The PDK used here is IHP SG13G2 with a modified .lib file: the timing, capacitance and power values were changed, while the .lef, .gds and wire RC files are unchanged. All results below are for the modified .lib, and differ from what the original PDK gives.

[config.mk]
export PLATFORM = ihp-sg13g2
export DESIGN_NAME = stream_upsize_flat
export DESIGN_NICKNAME = d
export VERILOG_FILES = /design/src/rtl/stream_resize_pkg.sv /design/src/rtl/stream_upsize_if.sv /design/src/rtl/stream_upsize.sv /design/src/flat_wrapper.sv
export SDC_FILE = /design/constraint.sdc
export NUM_CORES = 1
export LEC_CHECK = 0
export BUFFER_PORTS_ARGS = -buffer_cell sg13g2_buf_4
export CAP_MARGIN = 0
export CORE_AREA = 18 18 81 84
export CTS_BUF_LIST = sg13g2_buf_4 sg13g2_buf_8 sg13g2_buf_16
export DETAILED_ROUTE_END_ITERATION = 12
export DIE_AREA = 0 0 99 102
export LIB_FILES = /design/modified/sg13g2_stdcell_typ_1p20V_25C.lib
export SETUP_SLACK_MARGIN = 0.02
export SYNTH_ARGS = -nofsm -noshare
export SYNTH_HDL_FRONTEND = slang
export SYNTH_SLANG_ARGS = --single-unit
export TNS_END_PERCENT = 20
[constraint.sdc]
create_clock -name clk -period 0.8 [get_ports clk]
set_input_delay 0.12 -clock clk [delete_from_list [all_inputs] [get_ports clk]]
set_output_delay 0.12 -clock clk [all_outputs]
set_load 0.02 [all_outputs]
[src/rtl/stream_resize_pkg.sv]
// Shared helpers for the stream_resize family (upsize/downsize width converters).
// Lane masks and parameter legality checks used at elaboration and in datapaths.
package stream_resize_pkg;

    localparam int MAX_RATIO = 64;

    // Contiguous ones in lanes [count-1:0], zeros above.
    function automatic logic [MAX_RATIO-1:0] keep_mask(input int count);
        logic [MAX_RATIO-1:0] m;
        m = '0;
        for (int i = 0; i < MAX_RATIO; i++) begin
            m[i] = (i < count);
        end
        return m;
    endfunction

    function automatic bit ratio_ok(input int ratio);
        return (ratio >= 2) && (ratio <= MAX_RATIO);
    endfunction

endpackage

[src/rtl/stream_upsize_if.sv]
// Narrow slave stream in, wide master stream out; slave modport is the converter's view.
interface stream_upsize_if #(
    parameter int T_DATA_WIDTH = 1,
    parameter int T_DATA_RATIO = 2
);
    logic [T_DATA_WIDTH-1:0] s_data_i;
    logic                    s_last_i;
    logic                    s_valid_i;
    logic                    s_ready_o;
    logic [T_DATA_WIDTH-1:0] m_data_o [T_DATA_RATIO-1:0];
    logic [T_DATA_RATIO-1:0] m_keep_o;
    logic                    m_last_o;
    logic                    m_valid_o;
    logic                    m_ready_i;

    modport slave (
        input  s_data_i, s_last_i, s_valid_i, m_ready_i,
        output s_ready_o, m_data_o, m_keep_o, m_last_o, m_valid_o
    );

    modport master (
        output s_data_i, s_last_i, s_valid_i, m_ready_i,
        input  s_ready_o, m_data_o, m_keep_o, m_last_o, m_valid_o
    );
endinterface

[src/rtl/stream_upsize.sv]
// Packs T_DATA_RATIO narrow words (or a shorter packet tail) into one wide beat with lane keep.
// Latency 1 cycle; s_ready_o drops only while a completed beat waits behind a stalled output.
module stream_upsize
    import stream_resize_pkg::*;
#(
    parameter int T_DATA_WIDTH  = 1,
    parameter int T_DATA_RATIO  = 2,
    parameter int T_WIDTH_RATIO = $clog2(T_DATA_RATIO)
) (
    input  logic           clk,
    input  logic           rst,
    stream_upsize_if.slave bus
);

    if (!ratio_ok(T_DATA_RATIO)) begin : g_ratio_check
        $error("stream_upsize: T_DATA_RATIO must be in 2..%0d", MAX_RATIO);
    end

    logic [T_WIDTH_RATIO-1:0] idx_q, idx_d;
    logic [T_DATA_WIDTH-1:0]  acc_q [T_DATA_RATIO-1:0];
    logic [T_DATA_WIDTH-1:0]  acc_d [T_DATA_RATIO-1:0];
    logic                     pending_q, pending_d;
    logic                     pend_last_q, pend_last_d;
    logic [T_DATA_WIDTH-1:0]  m_data_q [T_DATA_RATIO-1:0];
    logic [T_DATA_WIDTH-1:0]  m_data_d [T_DATA_RATIO-1:0];
    logic [T_DATA_RATIO-1:0]  m_keep_q, m_keep_d;
    logic                     m_last_q, m_last_d;
    logic                     m_valid_q, m_valid_d;

    logic                     s_ready;
    logic                     s_xfer;
    logic                     out_free;
    logic                     beat_done;
    logic [T_DATA_RATIO-1:0]  cur_keep;

    assign s_ready = !pending_q && !rst;

    always_comb begin
        idx_d       = idx_q;
        acc_d       = acc_q;
        pending_d   = pending_q;
        pend_last_d = pend_last_q;
        m_data_d    = m_data_q;
        m_keep_d    = m_keep_q;
        m_last_d    = m_last_q;
        m_valid_d   = m_valid_q && !bus.m_ready_i;

        out_free  = !m_valid_q || bus.m_ready_i;
        s_xfer    = bus.s_valid_i && s_ready;
        beat_done = (idx_q == T_WIDTH_RATIO'(T_DATA_RATIO - 1)) || bus.s_last_i;
        // idx is held while pending, so the lane count of the trapped beat is still idx+1.
        cur_keep  = T_DATA_RATIO'(keep_mask(int'(idx_q) + 1));

        if (pending_q) begin
            if (out_free) begin
                m_data_d  = acc_q;
                m_keep_d  = cur_keep;
                m_last_d  = pend_last_q;
                m_valid_d = 1'b1;
                pending_d = 1'b0;
                idx_d     = '0;
                for (int k = 0; k < T_DATA_RATIO; k++) acc_d[k] = '0;
            end
        end else if (s_xfer) begin
            acc_d[idx_q] = bus.s_data_i;
            if (!beat_done) begin
                idx_d = idx_q + 1'b1;
            end else if (out_free) begin
                m_data_d  = acc_d;
                m_keep_d  = cur_keep;
                m_last_d  = bus.s_last_i;
                m_valid_d = 1'b1;
                idx_d     = '0;
                for (int k = 0; k < T_DATA_RATIO; k++) acc_d[k] = '0;
            end else begin
                pending_d   = 1'b1;
                pend_last_d = bus.s_last_i;
            end
        end
    end

    always_ff @(posedge clk) begin
        if (rst) begin
            idx_q       <= '0;
            pending_q   <= 1'b0;
            pend_last_q <= 1'b0;
            m_keep_q    <= '0;
            m_last_q    <= 1'b0;
            m_valid_q   <= 1'b0;
            for (int k = 0; k < T_DATA_RATIO; k++) begin
                acc_q[k]    <= '0;
                m_data_q[k] <= '0;
            end
        end else begin
            idx_q       <= idx_d;
            acc_q       <= acc_d;
            pending_q   <= pending_d;
            pend_last_q <= pend_last_d;
            m_data_q    <= m_data_d;
            m_keep_q    <= m_keep_d;
            m_last_q    <= m_last_d;
            m_valid_q   <= m_valid_d;
        end
    end

    assign bus.s_ready_o = s_ready;
    assign bus.m_data_o  = m_data_q;
    assign bus.m_keep_o  = m_keep_q;
    assign bus.m_last_o  = m_last_q;
    assign bus.m_valid_o = m_valid_q;

endmodule
[src/flat_wrapper.sv]
// flat-port wrapper written by rule: the top's interface ports become plain ports
module stream_upsize_flat import stream_resize_pkg::*;
#(
    parameter int T_DATA_WIDTH  = 1,
    parameter int T_DATA_RATIO  = 2,
    parameter int T_WIDTH_RATIO = $clog2(T_DATA_RATIO)
)
  (clk, rst, bus_s_data_i, bus_s_last_i, bus_s_valid_i, bus_m_ready_i, bus_s_ready_o, bus_m_data_o, bus_m_keep_o, bus_m_last_o, bus_m_valid_o);
  stream_upsize_if #(.T_DATA_WIDTH(T_DATA_WIDTH), .T_DATA_RATIO(T_DATA_RATIO)) bus_i ();
  input  logic clk;
  input  logic rst;
  input wire logic [$bits(bus_i.s_data_i)-1:0] bus_s_data_i;
  input wire logic [$bits(bus_i.s_last_i)-1:0] bus_s_last_i;
  input wire logic [$bits(bus_i.s_valid_i)-1:0] bus_s_valid_i;
  input wire logic [$bits(bus_i.m_ready_i)-1:0] bus_m_ready_i;
  output wire logic [$bits(bus_i.s_ready_o)-1:0] bus_s_ready_o;
  output wire logic [$bits(bus_i.m_data_o)-1:0] bus_m_data_o;
  output wire logic [$bits(bus_i.m_keep_o)-1:0] bus_m_keep_o;
  output wire logic [$bits(bus_i.m_last_o)-1:0] bus_m_last_o;
  output wire logic [$bits(bus_i.m_valid_o)-1:0] bus_m_valid_o;
  assign bus_i.s_data_i = bus_s_data_i;
  assign bus_i.s_last_i = bus_s_last_i;
  assign bus_i.s_valid_i = bus_s_valid_i;
  assign bus_i.m_ready_i = bus_m_ready_i;
  assign bus_s_ready_o = bus_i.s_ready_o;
  assign bus_m_data_o = {>>{bus_i.m_data_o}};
  assign bus_m_keep_o = bus_i.m_keep_o;
  assign bus_m_last_o = bus_i.m_last_o;
  assign bus_m_valid_o = bus_i.m_valid_o;
  stream_upsize #(.T_DATA_WIDTH(T_DATA_WIDTH), .T_DATA_RATIO(T_DATA_RATIO), .T_WIDTH_RATIO(T_WIDTH_RATIO)) u_core (.clk(clk), .rst(rst), .bus(bus_i));
endmodule
[ihp-sg13g2_excerpts/config.mk]
# From ihp-sg13g2/config.mk (excerpt)
# A value set with ?= is a default, which the design's own settings replace.
export DONT_USE_CELLS += \
sg13g2_lgcp_1 \
sg13g2_sighold \
sg13g2_slgcp_1 \
sg13g2_dfrbp_2
export IO_PLACER_V ?= Metal2
export IO_PLACER_H ?= Metal3
export MIN_ROUTING_LAYER    ?= Metal2
export MAX_ROUTING_LAYER    ?= Metal5
[ihp-sg13g2_excerpts/tech.lef]
# From ihp-sg13g2/lef/sg13g2_tech.lef (excerpt)
LAYER Metal2
  TYPE ROUTING ;
  DIRECTION VERTICAL ;
  PITCH 0.48 ;
  WIDTH 0.20 ;
END Metal2
LAYER Metal3
  TYPE ROUTING ;
  DIRECTION HORIZONTAL ;
  PITCH 0.42 ;
  WIDTH 0.20 ;
END Metal3
LAYER Metal4
  TYPE ROUTING ;
  DIRECTION VERTICAL ;
  PITCH 0.48 ;
  WIDTH 0.20 ;
END Metal4
LAYER Metal5
  TYPE ROUTING ;
  DIRECTION HORIZONTAL ;
  PITCH 0.42 ;
  WIDTH 0.20 ;
END Metal5
# From ihp-sg13g2/lef/sg13g2_stdcell.lef (excerpt)
SITE CoreSite
  CLASS CORE ;
  SIZE 0.48 BY 3.78 ;
END CoreSite
[ihp-sg13g2_excerpts/setRC.tcl]
# From ihp-sg13g2/setRC.tcl (excerpt)
# kohm/um and pF/um, for estimates until the routed wires are extracted.
set_layer_rc -layer Metal2 -resistance 2.53519E-03 -capacitance 1.69121E-04
set_layer_rc -layer Metal3 -resistance 1.54329E-03 -capacitance 1.82832E-04
set_layer_rc -layer Metal4 -resistance 6.31424E-04 -capacitance 1.66454E-04
set_layer_rc -layer Metal5 -resistance 6.84051E-04 -capacitance 8.57431E-05
set_wire_rc -signal -resistance 2.07259E-03 -capacitance 1.73072E-04
set_wire_rc -clock -resistance 2.48603E-03 -capacitance 1.44812E-04
[ihp-sg13g2_excerpts/modified/cells.lib]
/* modified .lib (not the original values) */
/* An excerpt, not the whole library; the values are the modified ones that the flow read. It holds,
   for a selection of cell families, the type with the most total area after synthesis. Some cells
   of the worst setup path after synthesis are included. Delay tables are given for some arcs of
   that path, cut to the rows and columns near its slews and loads. The other tables are samples,
   cut to their first index points. Other cells, attributes and tables are omitted. */
/* /design/modified/sg13g2_stdcell_typ_1p20V_25C.lib (modified) */
library (sg13g2_stdcell_typ_1p20V_25C) {
  delay_model : table_lookup;
  capacitive_load_unit (1,pf);
  leakage_power_unit : "1pW";
  time_unit : "1ns";
  voltage_unit : "1V";
  nom_voltage : 1.2;
  power_lut_template (POWER_7x7ds1) {
    variable_1 : input_transition_time;
    variable_2 : total_output_net_capacitance;
  }
  lu_table_template (TIMING_DELAY_7x7ds1) {
    variable_1 : input_net_transition;
    variable_2 : total_output_net_capacitance;
  }
  power_lut_template (passive_POWER_7x1ds1) {
    variable_1 : input_transition_time;
  }
  cell (sg13g2_a21oi_1) {
    area : 9.072;
    cell_leakage_power : 49.2251;
    pin (Y) {
      direction : "output";
      function : "!((A1*A2)+B1)";
      timing () {
        related_pin : "A1";
        timing_sense : negative_unate;
        timing_type : combinational;
        cell_rise (TIMING_DELAY_7x7ds1) {
          index_1 ("0.0186, 0.0966");
          index_2 ("0.001, 0.0234");
          values ( \
            "0.0300225, 0.11437", \
            "0.0464946, 0.135144" \
          );
        }
      }
      internal_power () {
        related_pin : "B1";
        rise_power (POWER_7x7ds1) {
          index_1 ("0.0186, 0.0966, 0.174");
          index_2 ("0.001, 0.0234, 0.039");
          values ( \
            "0.00174178, 0.0020893, 0.00205724", \
            "0.00169561, 0.00189601, 0.00193331", \
            "0.00181521, 0.00183655, 0.00188277" \
          );
        }
      }
    }
    pin (A1) {
      direction : "input";
      capacitance : 0.00449074;
    }
    pin (A2) {
      direction : "input";
      capacitance : 0.00454374;
    }
    pin (B1) {
      direction : "input";
      capacitance : 0.00428865;
    }
  }
  cell (sg13g2_buf_1) {
    area : 7.2576;
    cell_leakage_power : 54.0553;
    pin (X) {
      direction : "output";
      function : "A";
      timing () {
        related_pin : "A";
        timing_sense : positive_unate;
        timing_type : combinational;
        cell_rise (TIMING_DELAY_7x7ds1) {
          index_1 ("0.0186, 0.0966");
          index_2 ("0.001, 0.0234");
          values ( \
            "0.0323056, 0.0749548", \
            "0.0539333, 0.0969982" \
          );
        }
      }
    }
    pin (A) {
      direction : "input";
      capacitance : 0.00291977;
    }
  }
  cell (sg13g2_dfrbpq_1) {
    area : 48.9888;
    cell_leakage_power : 234.837;
    pin (Q) {
      direction : "output";
      function : "IQ";
      timing () {
        related_pin : "CLK";
        timing_sense : non_unate;
        timing_type : rising_edge;
        cell_rise (TIMING_DELAY_7x7ds1) {
          index_1 ("0.0186, 0.0966");
          index_2 ("0.001, 0.0234");
          values ( \
            "0.0953503, 0.135149", \
            "0.118269, 0.158418" \
          );
        }
      }
    }
    pin (CLK) {
      direction : "input";
      capacitance : 0.00310204;
      internal_power () {
        rise_power (passive_POWER_7x1ds1) {
          index_1 ("0.0186, 0.0966");
          values ( \
            "0.012041, 0.0116199" \
          );
        }
      }
    }
    pin (D) {
      direction : "input";
      capacitance : 0.00158997;
    }
    pin (RESET_B) {
      direction : "input";
      capacitance : 0.00569706;
    }
    ff (IQ,IQN) {
      clear : "RESET_B'";
      clocked_on : "CLK";
      next_state : "D";
    }
  }
  cell (sg13g2_inv_1) {
    area : 5.4432;
    cell_leakage_power : 28.3514;
    pin (Y) {
      direction : "output";
      function : "!(A)";
      timing () {
        related_pin : "A";
        timing_sense : negative_unate;
        timing_type : combinational;
        cell_rise (TIMING_DELAY_7x7ds1) {
          index_1 ("0.0186, 0.0966, 0.174");
          index_2 ("0.001, 0.0234");
          values ( \
            "0.013984, 0.0577299", \
            "0.0270867, 0.0866177", \
            "0.0336323, 0.1095" \
          );
        }
      }
    }
    pin (A) {
      direction : "input";
      capacitance : 0.00349829;
    }
  }
  cell (sg13g2_mux2_1) {
    area : 18.144;
    cell_leakage_power : 160.12;
    pin (X) {
      direction : "output";
      function : "(!S*A0)+(S*A1)";
      timing () {
        related_pin : "A0";
        timing_sense : positive_unate;
        timing_type : combinational;
        cell_rise (TIMING_DELAY_7x7ds1) {
          index_1 ("0.0186, 0.0966, 0.174");
          index_2 ("0.001, 0.0234, 0.039");
          values ( \
            "0.0614324, 0.116346, 0.150862", \
            "0.0890472, 0.144219, 0.178811", \
            "0.107839, 0.163705, 0.198408" \
          );
        }
      }
      internal_power () {
        related_pin : "S";
        rise_power (POWER_7x7ds1) {
          index_1 ("0.0186, 0.0966, 0.174");
          index_2 ("0.001, 0.0234, 0.039");
          values ( \
            "0.00780602, 0.00813334, 0.00815699", \
            "0.00772747, 0.00803819, 0.00808841", \
            "0.00770064, 0.00795047, 0.00800344" \
          );
        }
      }
    }
    pin (A0) {
      direction : "input";
      capacitance : 0.00386496;
    }
    pin (A1) {
      direction : "input";
      capacitance : 0.00400961;
    }
    pin (S) {
      direction : "input";
      capacitance : 0.00701993;
    }
  }
  cell (sg13g2_nand2b_2) {
    area : 14.5152;
    pin (Y) {
      direction : "output";
      function : "!(!A_N*B)";
      timing () {
        related_pin : "A_N";
        timing_sense : positive_unate;
        timing_type : combinational;
        cell_fall (TIMING_DELAY_7x7ds1) {
          index_1 ("0.0186, 0.0966");
          index_2 ("0.001, 0.0468, 0.078");
          values ( \
            "0.0766344, 0.171292, 0.232026", \
            "0.111372, 0.206234, 0.267047" \
          );
        }
      }
    }
    pin (A_N) {
      direction : "input";
      capacitance : 0.00215569;
    }
    pin (B) {
      direction : "input";
      capacitance : 0.00550335;
    }
  }
  cell (sg13g2_nand3_1) {
    area : 9.072;
    cell_leakage_power : 38.3613;
    pin (Y) {
      direction : "output";
      function : "!(A*B*C)";
      timing () {
        related_pin : "B";
        timing_sense : negative_unate;
        timing_type : combinational;
        cell_fall (TIMING_DELAY_7x7ds1) {
          index_1 ("0.0186, 0.0966, 0.174");
          index_2 ("0.001, 0.0234");
          values ( \
            "0.0485165, 0.171665", \
            "0.0721638, 0.202989", \
            "0.0877576, 0.231696" \
          );
        }
      }
    }
    pin (A) {
      direction : "input";
      capacitance : 0.00282217;
    }
    pin (B) {
      direction : "input";
      capacitance : 0.0029493;
    }
    pin (C) {
      direction : "input";
      capacitance : 0.00291959;
    }
  }
  cell (sg13g2_nor3_1) {
    area : 9.072;
    cell_leakage_power : 40.8862;
    pin (Y) {
      direction : "output";
      function : "!(A+B+C)";
      timing () {
        related_pin : "A";
        timing_sense : negative_unate;
        timing_type : combinational;
        cell_rise (TIMING_DELAY_7x7ds1) {
          index_1 ("0.0186, 0.0966");
          index_2 ("0.001, 0.0234, 0.039");
          values ( \
            "0.048363, 0.173629, 0.259649", \
            "0.0644742, 0.19088, 0.27717" \
          );
        }
      }
    }
    pin (A) {
      direction : "input";
      capacitance : 0.00289054;
    }
    pin (B) {
      direction : "input";
      capacitance : 0.00290137;
    }
    pin (C) {
      direction : "input";
      capacitance : 0.00278281;
    }
  }
  cell (sg13g2_o21ai_1) {
    area : 9.072;
    cell_leakage_power : 50.656;
    pin (Y) {
      direction : "output";
      function : "!((A1+A2)*B1)";
      timing () {
        related_pin : "A2";
        timing_sense : negative_unate;
        timing_type : combinational;
        cell_rise (TIMING_DELAY_7x7ds1) {
          index_1 ("0.0186, 0.0966");
          index_2 ("0.001, 0.0234");
          values ( \
            "0.0385993, 0.1428", \
            "0.0580123, 0.166315" \
          );
        }
      }
    }
    pin (A1) {
      direction : "input";
      capacitance : 0.00421444;
    }
    pin (A2) {
      direction : "input";
      capacitance : 0.00417575;
    }
    pin (B1) {
      direction : "input";
      capacitance : 0.00401204;
    }
  }
  cell (sg13g2_or2_1) {
    area : 9.072;
    cell_leakage_power : 51.7028;
    pin (X) {
      direction : "output";
      function : "(A+B)";
      timing () {
        related_pin : "A";
        timing_sense : positive_unate;
        timing_type : combinational;
        cell_rise (TIMING_DELAY_7x7ds1) {
          index_1 ("0.0186, 0.0966");
          index_2 ("0.001, 0.0234");
          values ( \
            "0.042275, 0.0917557", \
            "0.0701478, 0.120021" \
          );
        }
      }
    }
    pin (A) {
      direction : "input";
      capacitance : 0.00244406;
    }
    pin (B) {
      direction : "input";
      capacitance : 0.00227415;
    }
  }
  cell (sg13g2_tiehi) {
    area : 7.2576;
    cell_leakage_power : 29.6137;
    pin (L_HI) {
      direction : "output";
      function : "1";
    }
  }
}
Results with the modified .lib:
Word level (Yosys, flattened, before mapping)
Cells that the tools add are included.
- register bits: 11
- bits of input ports: 6
- output and inout port bits: 7
- logic and storage cells: 70
- add/sub/neg operators: 2
- $lt $le $gt $ge: 4
- equality and inequality tests: 2
- multiplexer cells: 34
- bitwise gates (word level): 2
- reductions and logical operators: 16
- operators by type and width (cell ; count):
    $lt A1 B32 Y1 const A ; 1
    $lt A2 B32 Y1 const A ; 1
    $mux W2 ; 14
    $mux W1 ; 18
    $reduce_and A4 Y1 ; 2
    $logic_and A1 B1 Y1 ; 4
    $logic_not A1 Y1 ; 4
    $ne A2 B2 Y1 const B ; 2
    $reduce_and A2 Y1 ; 2
    $reduce_bool A2 Y1 ; 2
    $add A1 B1 Y2 const B ; 1
    $bwmux W2 ; 1
    $logic_or A1 B1 Y1 ; 2
    $lt A1 B2 Y1 const B ; 1
    $not A1 Y1 ; 2
    $add A1 B1 Y1 const B ; 1
    $demux W1 S1 ; 1
    $ge A1 B1 Y1 const B ; 1

Logic depth before layout (Yosys ltp)
- word-level depth: 9
- gate-level depth with buffers: 5
- mapped depth without buffers: 4

Worst setup path before layout
No wires, ideal clock.
- path kind: input to register
- from: in rst
- to: reg u_core.m_keep_q[1] (netlist: u_core.bus.m_keep_o[1])
- arrival time: 0.504 ns
- data required time: 0.727 ns
- setup slack: 0.223 ns
- stages on the path: 4
- path buffers: 0
- cells stage by stage: nand2b_2 -> o21ai_1 -> nand3_1 -> a21oi_1
- word-level cells in the longest chain between the ends: 5
- ends and longest elaborated chain (item ; RTL line ; RTL):
    start, declared ; flat_wrapper.sv:11 ; input logic rst;
    $logic_not A1 Y1 ; stream_upsize.sv:36 ; assign s_ready = !pending_q && !rst;
    $logic_and A1 B1 Y1 ; stream_upsize.sv:36 ;
    $logic_and A1 B1 Y1 ; stream_upsize.sv:49 ; s_xfer = bus.s_valid_i && s_ready;
    $reduce_bool A2 Y1 (no source line) ; - ;
    $reduce_and A2 Y1 (no source line) ; - ;
    end signal, assigned ; stream_upsize.sv:100 ; m_keep_q <= m_keep_d;
    end, declared ; stream_upsize.sv:26 ; logic [T_DATA_RATIO-1:0] m_keep_q, m_keep_d;
Several ways; a longest one is shown, not always the timed one.
A chain may end at the register's enable or synchronous reset.

Worst setup path after layout
- from: reg u_core.idx_q
- to: reg u_core.m_data_q, in the netlist u_core.bus.m_data_o[1]
- word-level cells in the longest chain between the ends: 9
- elaborated cells on any way between the ends: 13
- ends and longest elaborated chain (item ; RTL line ; RTL):
    start, declared ; stream_upsize.sv:19 ; logic [T_WIDTH_RATIO-1:0] idx_q, idx_d;
    start signal, assigned ; stream_upsize.sv:95 ; idx_q <= idx_d;
    $lt A1 B2 Y1 (implied by the code) or $ge A1 B1 Y1 (tied branches) ; stream_upsize.sv:65 ; acc_d[idx_q] = bus.s_data_i;
    $logic_and A1 B1 Y1 (implied by the code) ; stream_upsize.sv:65 ;
    $mux W1 (implied by the code) ; stream_upsize.sv:65 ;
    $demux W1 S1 ; stream_upsize.sv:65 ;
    $bwmux W2 ; stream_upsize.sv:65 ;
    $mux W2 ; stream_upsize.sv:68 ; end else if (out_free) begin
    $mux W2 ; stream_upsize.sv:66 ; if (!beat_done) begin
    $mux W2 ; stream_upsize.sv:64 ; end else if (s_xfer) begin
    $mux W2 ; stream_upsize.sv:54 ; if (pending_q) begin
    end signal, assigned ; stream_upsize.sv:99 ; m_data_q <= m_data_d;
    end, declared ; stream_upsize.sv:24 ; logic [T_DATA_WIDTH-1:0] m_data_q [T_DATA_RATIO-1:0];
Several ways; a longest one is shown, not always the timed one. The select of a mux whose other input is x is not followed.

Cells and area after synthesis, for the excerpt's cell types
- instances and area (library cell ; count ; area (µm²)):
    dfrbpq_1 ; 11 ; 538.9
    mux2_1 ; 6 ; 108.9
    a21oi_1 ; 9 ; 81.6
    nor3_1 ; 8 ; 72.6
    nand3_1 ; 3 ; 27.2
    o21ai_1 ; 3 ; 27.2
    buf_1 ; 3 ; 21.8
    nand2b_2 ; 1 ; 14.5
    or2_1 ; 1 ; 9.1
    tiehi ; 1 ; 7.3
    inv_1 ; 1 ; 5.4
    types not in the excerpt (6) ; 18 ; 150.5
    all cells ; 65 ; 1065.0

Cell delays on the worst setup path before layout
No wires, ideal clock.
- path kind: input to register
- arrival at the input port: 0.1200 ns
- arc by arc (library cell ; arc ; edges ; input transition (ns) ; load capacitance (pF) ; cell delay (ns) ; output arrival (ns)):
    nand2b_2 ; A_N to Y ; fall to fall ; 0.0000 ; 0.0134 ; 0.0940 ; 0.2140
    o21ai_1 ; A2 to Y ; fall to rise ; 0.0497 ; 0.0208 ; 0.1401 ; 0.3541
    nand3_1 ; B to Y ; rise to fall ; 0.1571 ; 0.0045 ; 0.1066 ; 0.4607
    a21oi_1 ; A1 to Y ; fall to rise ; 0.0710 ; 0.0016 ; 0.0434 ; 0.5040
- arrival time: 0.5040 ns
- data required time: 0.7271 ns
- setup slack: 0.2231 ns

Results with the modified .lib:
==> flow_metrics.py <==
metrics = {
    "synthesis": {
        "ys_seq_area_share_pct": 50.6,
        "ys.warnings.count": 1,
        "synth_area_leader_cell": "dfrbpq_1",
        "syn_area_um2": 1070,
        "yosys.area.top_type_share_pct": 50.6,
        "synthFlopType": "dfrbpq_1",
        "netlist_top_cells_area": "dfrbpq_1 51%, mux2_1 10%, a21oi_1 7.7%",
        "synthCells": 65,
        "synth-seq-cells": 11,
        "postSynthAreaPerCell_um2": 16.4,
        "synth.most_common_cell": "dfrbpq_1",
        "synth_commonest_cells": "11 x dfrbpq_1, 9 x a21oi_1, 8 x nor3_1",
        "synth_cell_types": 17,
    },
    "floorplan": {
        "die_h_um": 102,
        "initial_core_util_pct": 26.6,
        "die-area_um2": 10100,
        "die_w_um": 99,
        "rows": 17,
        "nWellTaps": 0,
        "pin_count": 13,
        "core_area_um2": 4010,
    },
    "grt": {
        "grt_pass1_wl_um": 3020,
        "grt_pass1_vias": 526,
        "gr-total-overflow": 0,
        "grt_use_total_pct": 2.77,
        "grt_antenna_before_repair": 0,
        "grt_max_degree": 9,
    },
    "sta": {
        "fanout_violations": 0,
        "grt_setup_unrepaired": "no",
        "finalSetupTns_ns": 0,
        "fmaxAchievable_mhz": 1700,
        "setup_viol": 0,
        "hold_violations": 0,
        "layout_min_cycle_time_ns": 0.589,
        "slew_viol_final": 0,
        "relSlewSlack_pct": 94.0,
        "worstMarginPinSlew_ns": 0.150,
        "min_period_over_period_pct": 73.7,
        "worst_clock_skew_ns": 0.000432,
    },
    "worst_setup_path": {
        "endpoint": "u_core.bus.m_data_o[1]$_SDFFE_PP0P_",
        "path_max_fanout": 5,
        "cp-start-kind": "flip-flop",
        "r2r_end": "u_core.bus.m_data_o[1]$_SDFFE_PP0P_",
        "crit_required_ns": 0.84,
        "r2r_cells": 5,
        "ff2ff_setup_slack_ns": 0.21,
        "worst_ep_arrival_time_ns": 0.63,
        "criticalPathCategory": "reg2reg",
        "critPathLaunch": "u_core.idx_q$_SDFFE_PP0P_",
        "worstSetupEndpointType": "flip-flop",
        "r2r-start": "u_core.idx_q$_SDFFE_PP0P_",
    },
    "placement": {
        "dpl.cell_count": 90,
        "gp_congestion": 0.439,
        "portBuffers": 12,
        "dp_hpwl_um": 1580,
    },
    "clock_network": {
        "tritoncts": "built",
        "clockBufferDepth": 2,
        "clkLatencyLatePin_ns": 0.11,
        "ctsHtreeMaxLevel": 1,
        "ctsRootBufferMaster": "buf_4",
        "cts_resized": 0,
        "cts_buffers": 3,
        "cts_sinks": 11,
        "path_clk_slew_ns": 0.03,
        "cts_setup_buffers": 0,
        "hold_buffers": 0,
    },
    "pwr": {
        "ir_drop_uv": 3720,
        "cellLeakagePower_nw": 84.8,
        "power_density_nw_per_um2": 920,
    },
    "flow_run": {
        "drv_cap": 0,
    },
    "final_layout": {
        "fillers": 278,
        "drive_gt1_share_pct": 17.0,
        "n_antenna_cell": 0,
        "nNetsFinal": 101,
        "area_delta_synth_final_pct": 29.8,
        "stdcell_count": 94,
    },
    "drt": {
        "routedWlPerCell_um": 19.5,
        "wl_um": 1840,
        "drt_pre_antenna_iters": 4,
        "remaining_drc_errors": 0,
        "vias": 494,
        "vias_per_cell": 5.26,
        "drt-initial-drc-count": 46,
        "drtAntennaViolNets": 0,
    },
    "worst_hold_path": {
        "hold_path.class": "in2reg",
    },
    "status": {
        "status": "finished clean",
    },
}
[metrics by stage]
stage	hold WS, ns	util [%]	setup WS, ns	total power [mW]	cell area (um^2)
2_1_floorplan	0.155	-	0.223	0.923	1140
3_3_place_gp	0.174	33.3	0.162	0.984	1330
3_5_place_dp	0.176	33.3	0.153	0.986	1330
4_1_cts	0.108	34.5	0.211	1.28	1380
5_1_grt	0.107	34.5	0.173	1.32	1380
6_report	0.111	34.5	0.211	1.27	1380
[critical path: stages (launching register included)]
cell      delay [ns]
dfrbpq_1        0.14
buf_1           0.09
nor2b_1         0.09
mux2_1          0.13
nor3_1          0.05
nor3_1          0.03
[cell families after synthesis]
group | count (synthesis) | share of synthesized area, %
flip-flops | 11 | 50.6
AND/OR/NAND/NOR | 29 | 23.7
buffers and inverters | 4 | 2.56
other | 1 | 0.681
multiplexers | 6 | 10.2
AO/OA/AOI/OAI | 14 | 12.3
[layout by cell type, fill, tap and decap left out]
master and n:
dfrbpq_1 11, nor2_1 7, inv_1 2, buf_4 15, nand4_1 1, tiehi 11
a22oi_1 2, nand3_1 3, a21oi_1 9, nor2b_1 4, nand2_1 3, buf_1 6
or2_1 1, nand2b_1 1, nand2b_2 1, o21ai_1 3, mux2_1 6, nor3_1 8
[per-layer routing]
metal	routed length [um]	vias up	global-route usage (%)
Metal5	0	-	0
Metal4	0	0	0
Metal3	802	0	4.16
Metal2	1030	210	7.24
Metal1	-	284	-
[flip-flops by register name, indices dropped and copies added, names as in the netlist]
name / flops
u_core.bus.m_keep_o: 2
u_core.acc_q: 2
u_core.pending_q: 1
u_core.pend_last_q: 1
u_core.bus.m_data_o: 2
u_core.bus.m_valid_o: 1
u_core.idx_q: 1
u_core.bus.m_last_o: 1
[power breakdown]
group / switching [mW] / internal [mW] / total, mW
registers: 0.0101 / 0.840 / 0.850
clock network: 0.123 / 0.170 / 0.293
logic: 0.0661 / 0.0620 / 0.128
total: 0.199 / 1.07 / 1.27
[worst min-delay path by stage]
stage | cells after the start | to | slack [ns] | startpoint
after floorplan | 1 | u_core.bus.m_data_o[0]$_SDFFE_PP0P_ | 0.16 | rst
after global placement | 2 | u_core.bus.m_keep_o[0]$_SDFFE_PP0P_ | 0.17 | u_core.bus.m_keep_o[0]$_SDFFE_PP0P_
after detailed placement | 2 | u_core.bus.m_keep_o[0]$_SDFFE_PP0P_ | 0.18 | u_core.bus.m_keep_o[0]$_SDFFE_PP0P_
after CTS | 2 | u_core.acc_q[0]$_SDFFE_PP0P_ | 0.11 | rst
after global routing | 2 | u_core.acc_q[1]$_SDFFE_PP0P_ | 0.11 | rst
final | 2 | u_core.acc_q[1]$_SDFFE_PP0P_ | 0.11 | rst
[final cells by class]
class	count	area [um^2]	area share (%)
sequential	11	539	39.0
multi-input combinational	49	492	35.6
timing repair buffer	18	218	15.7
tie	11	79.8	5.77
clock buffer	3	43.5	3.15
clock inverter	1	5.44	0.394
inverter	1	5.44	0.394
Power figures use the tool's default switching activity.
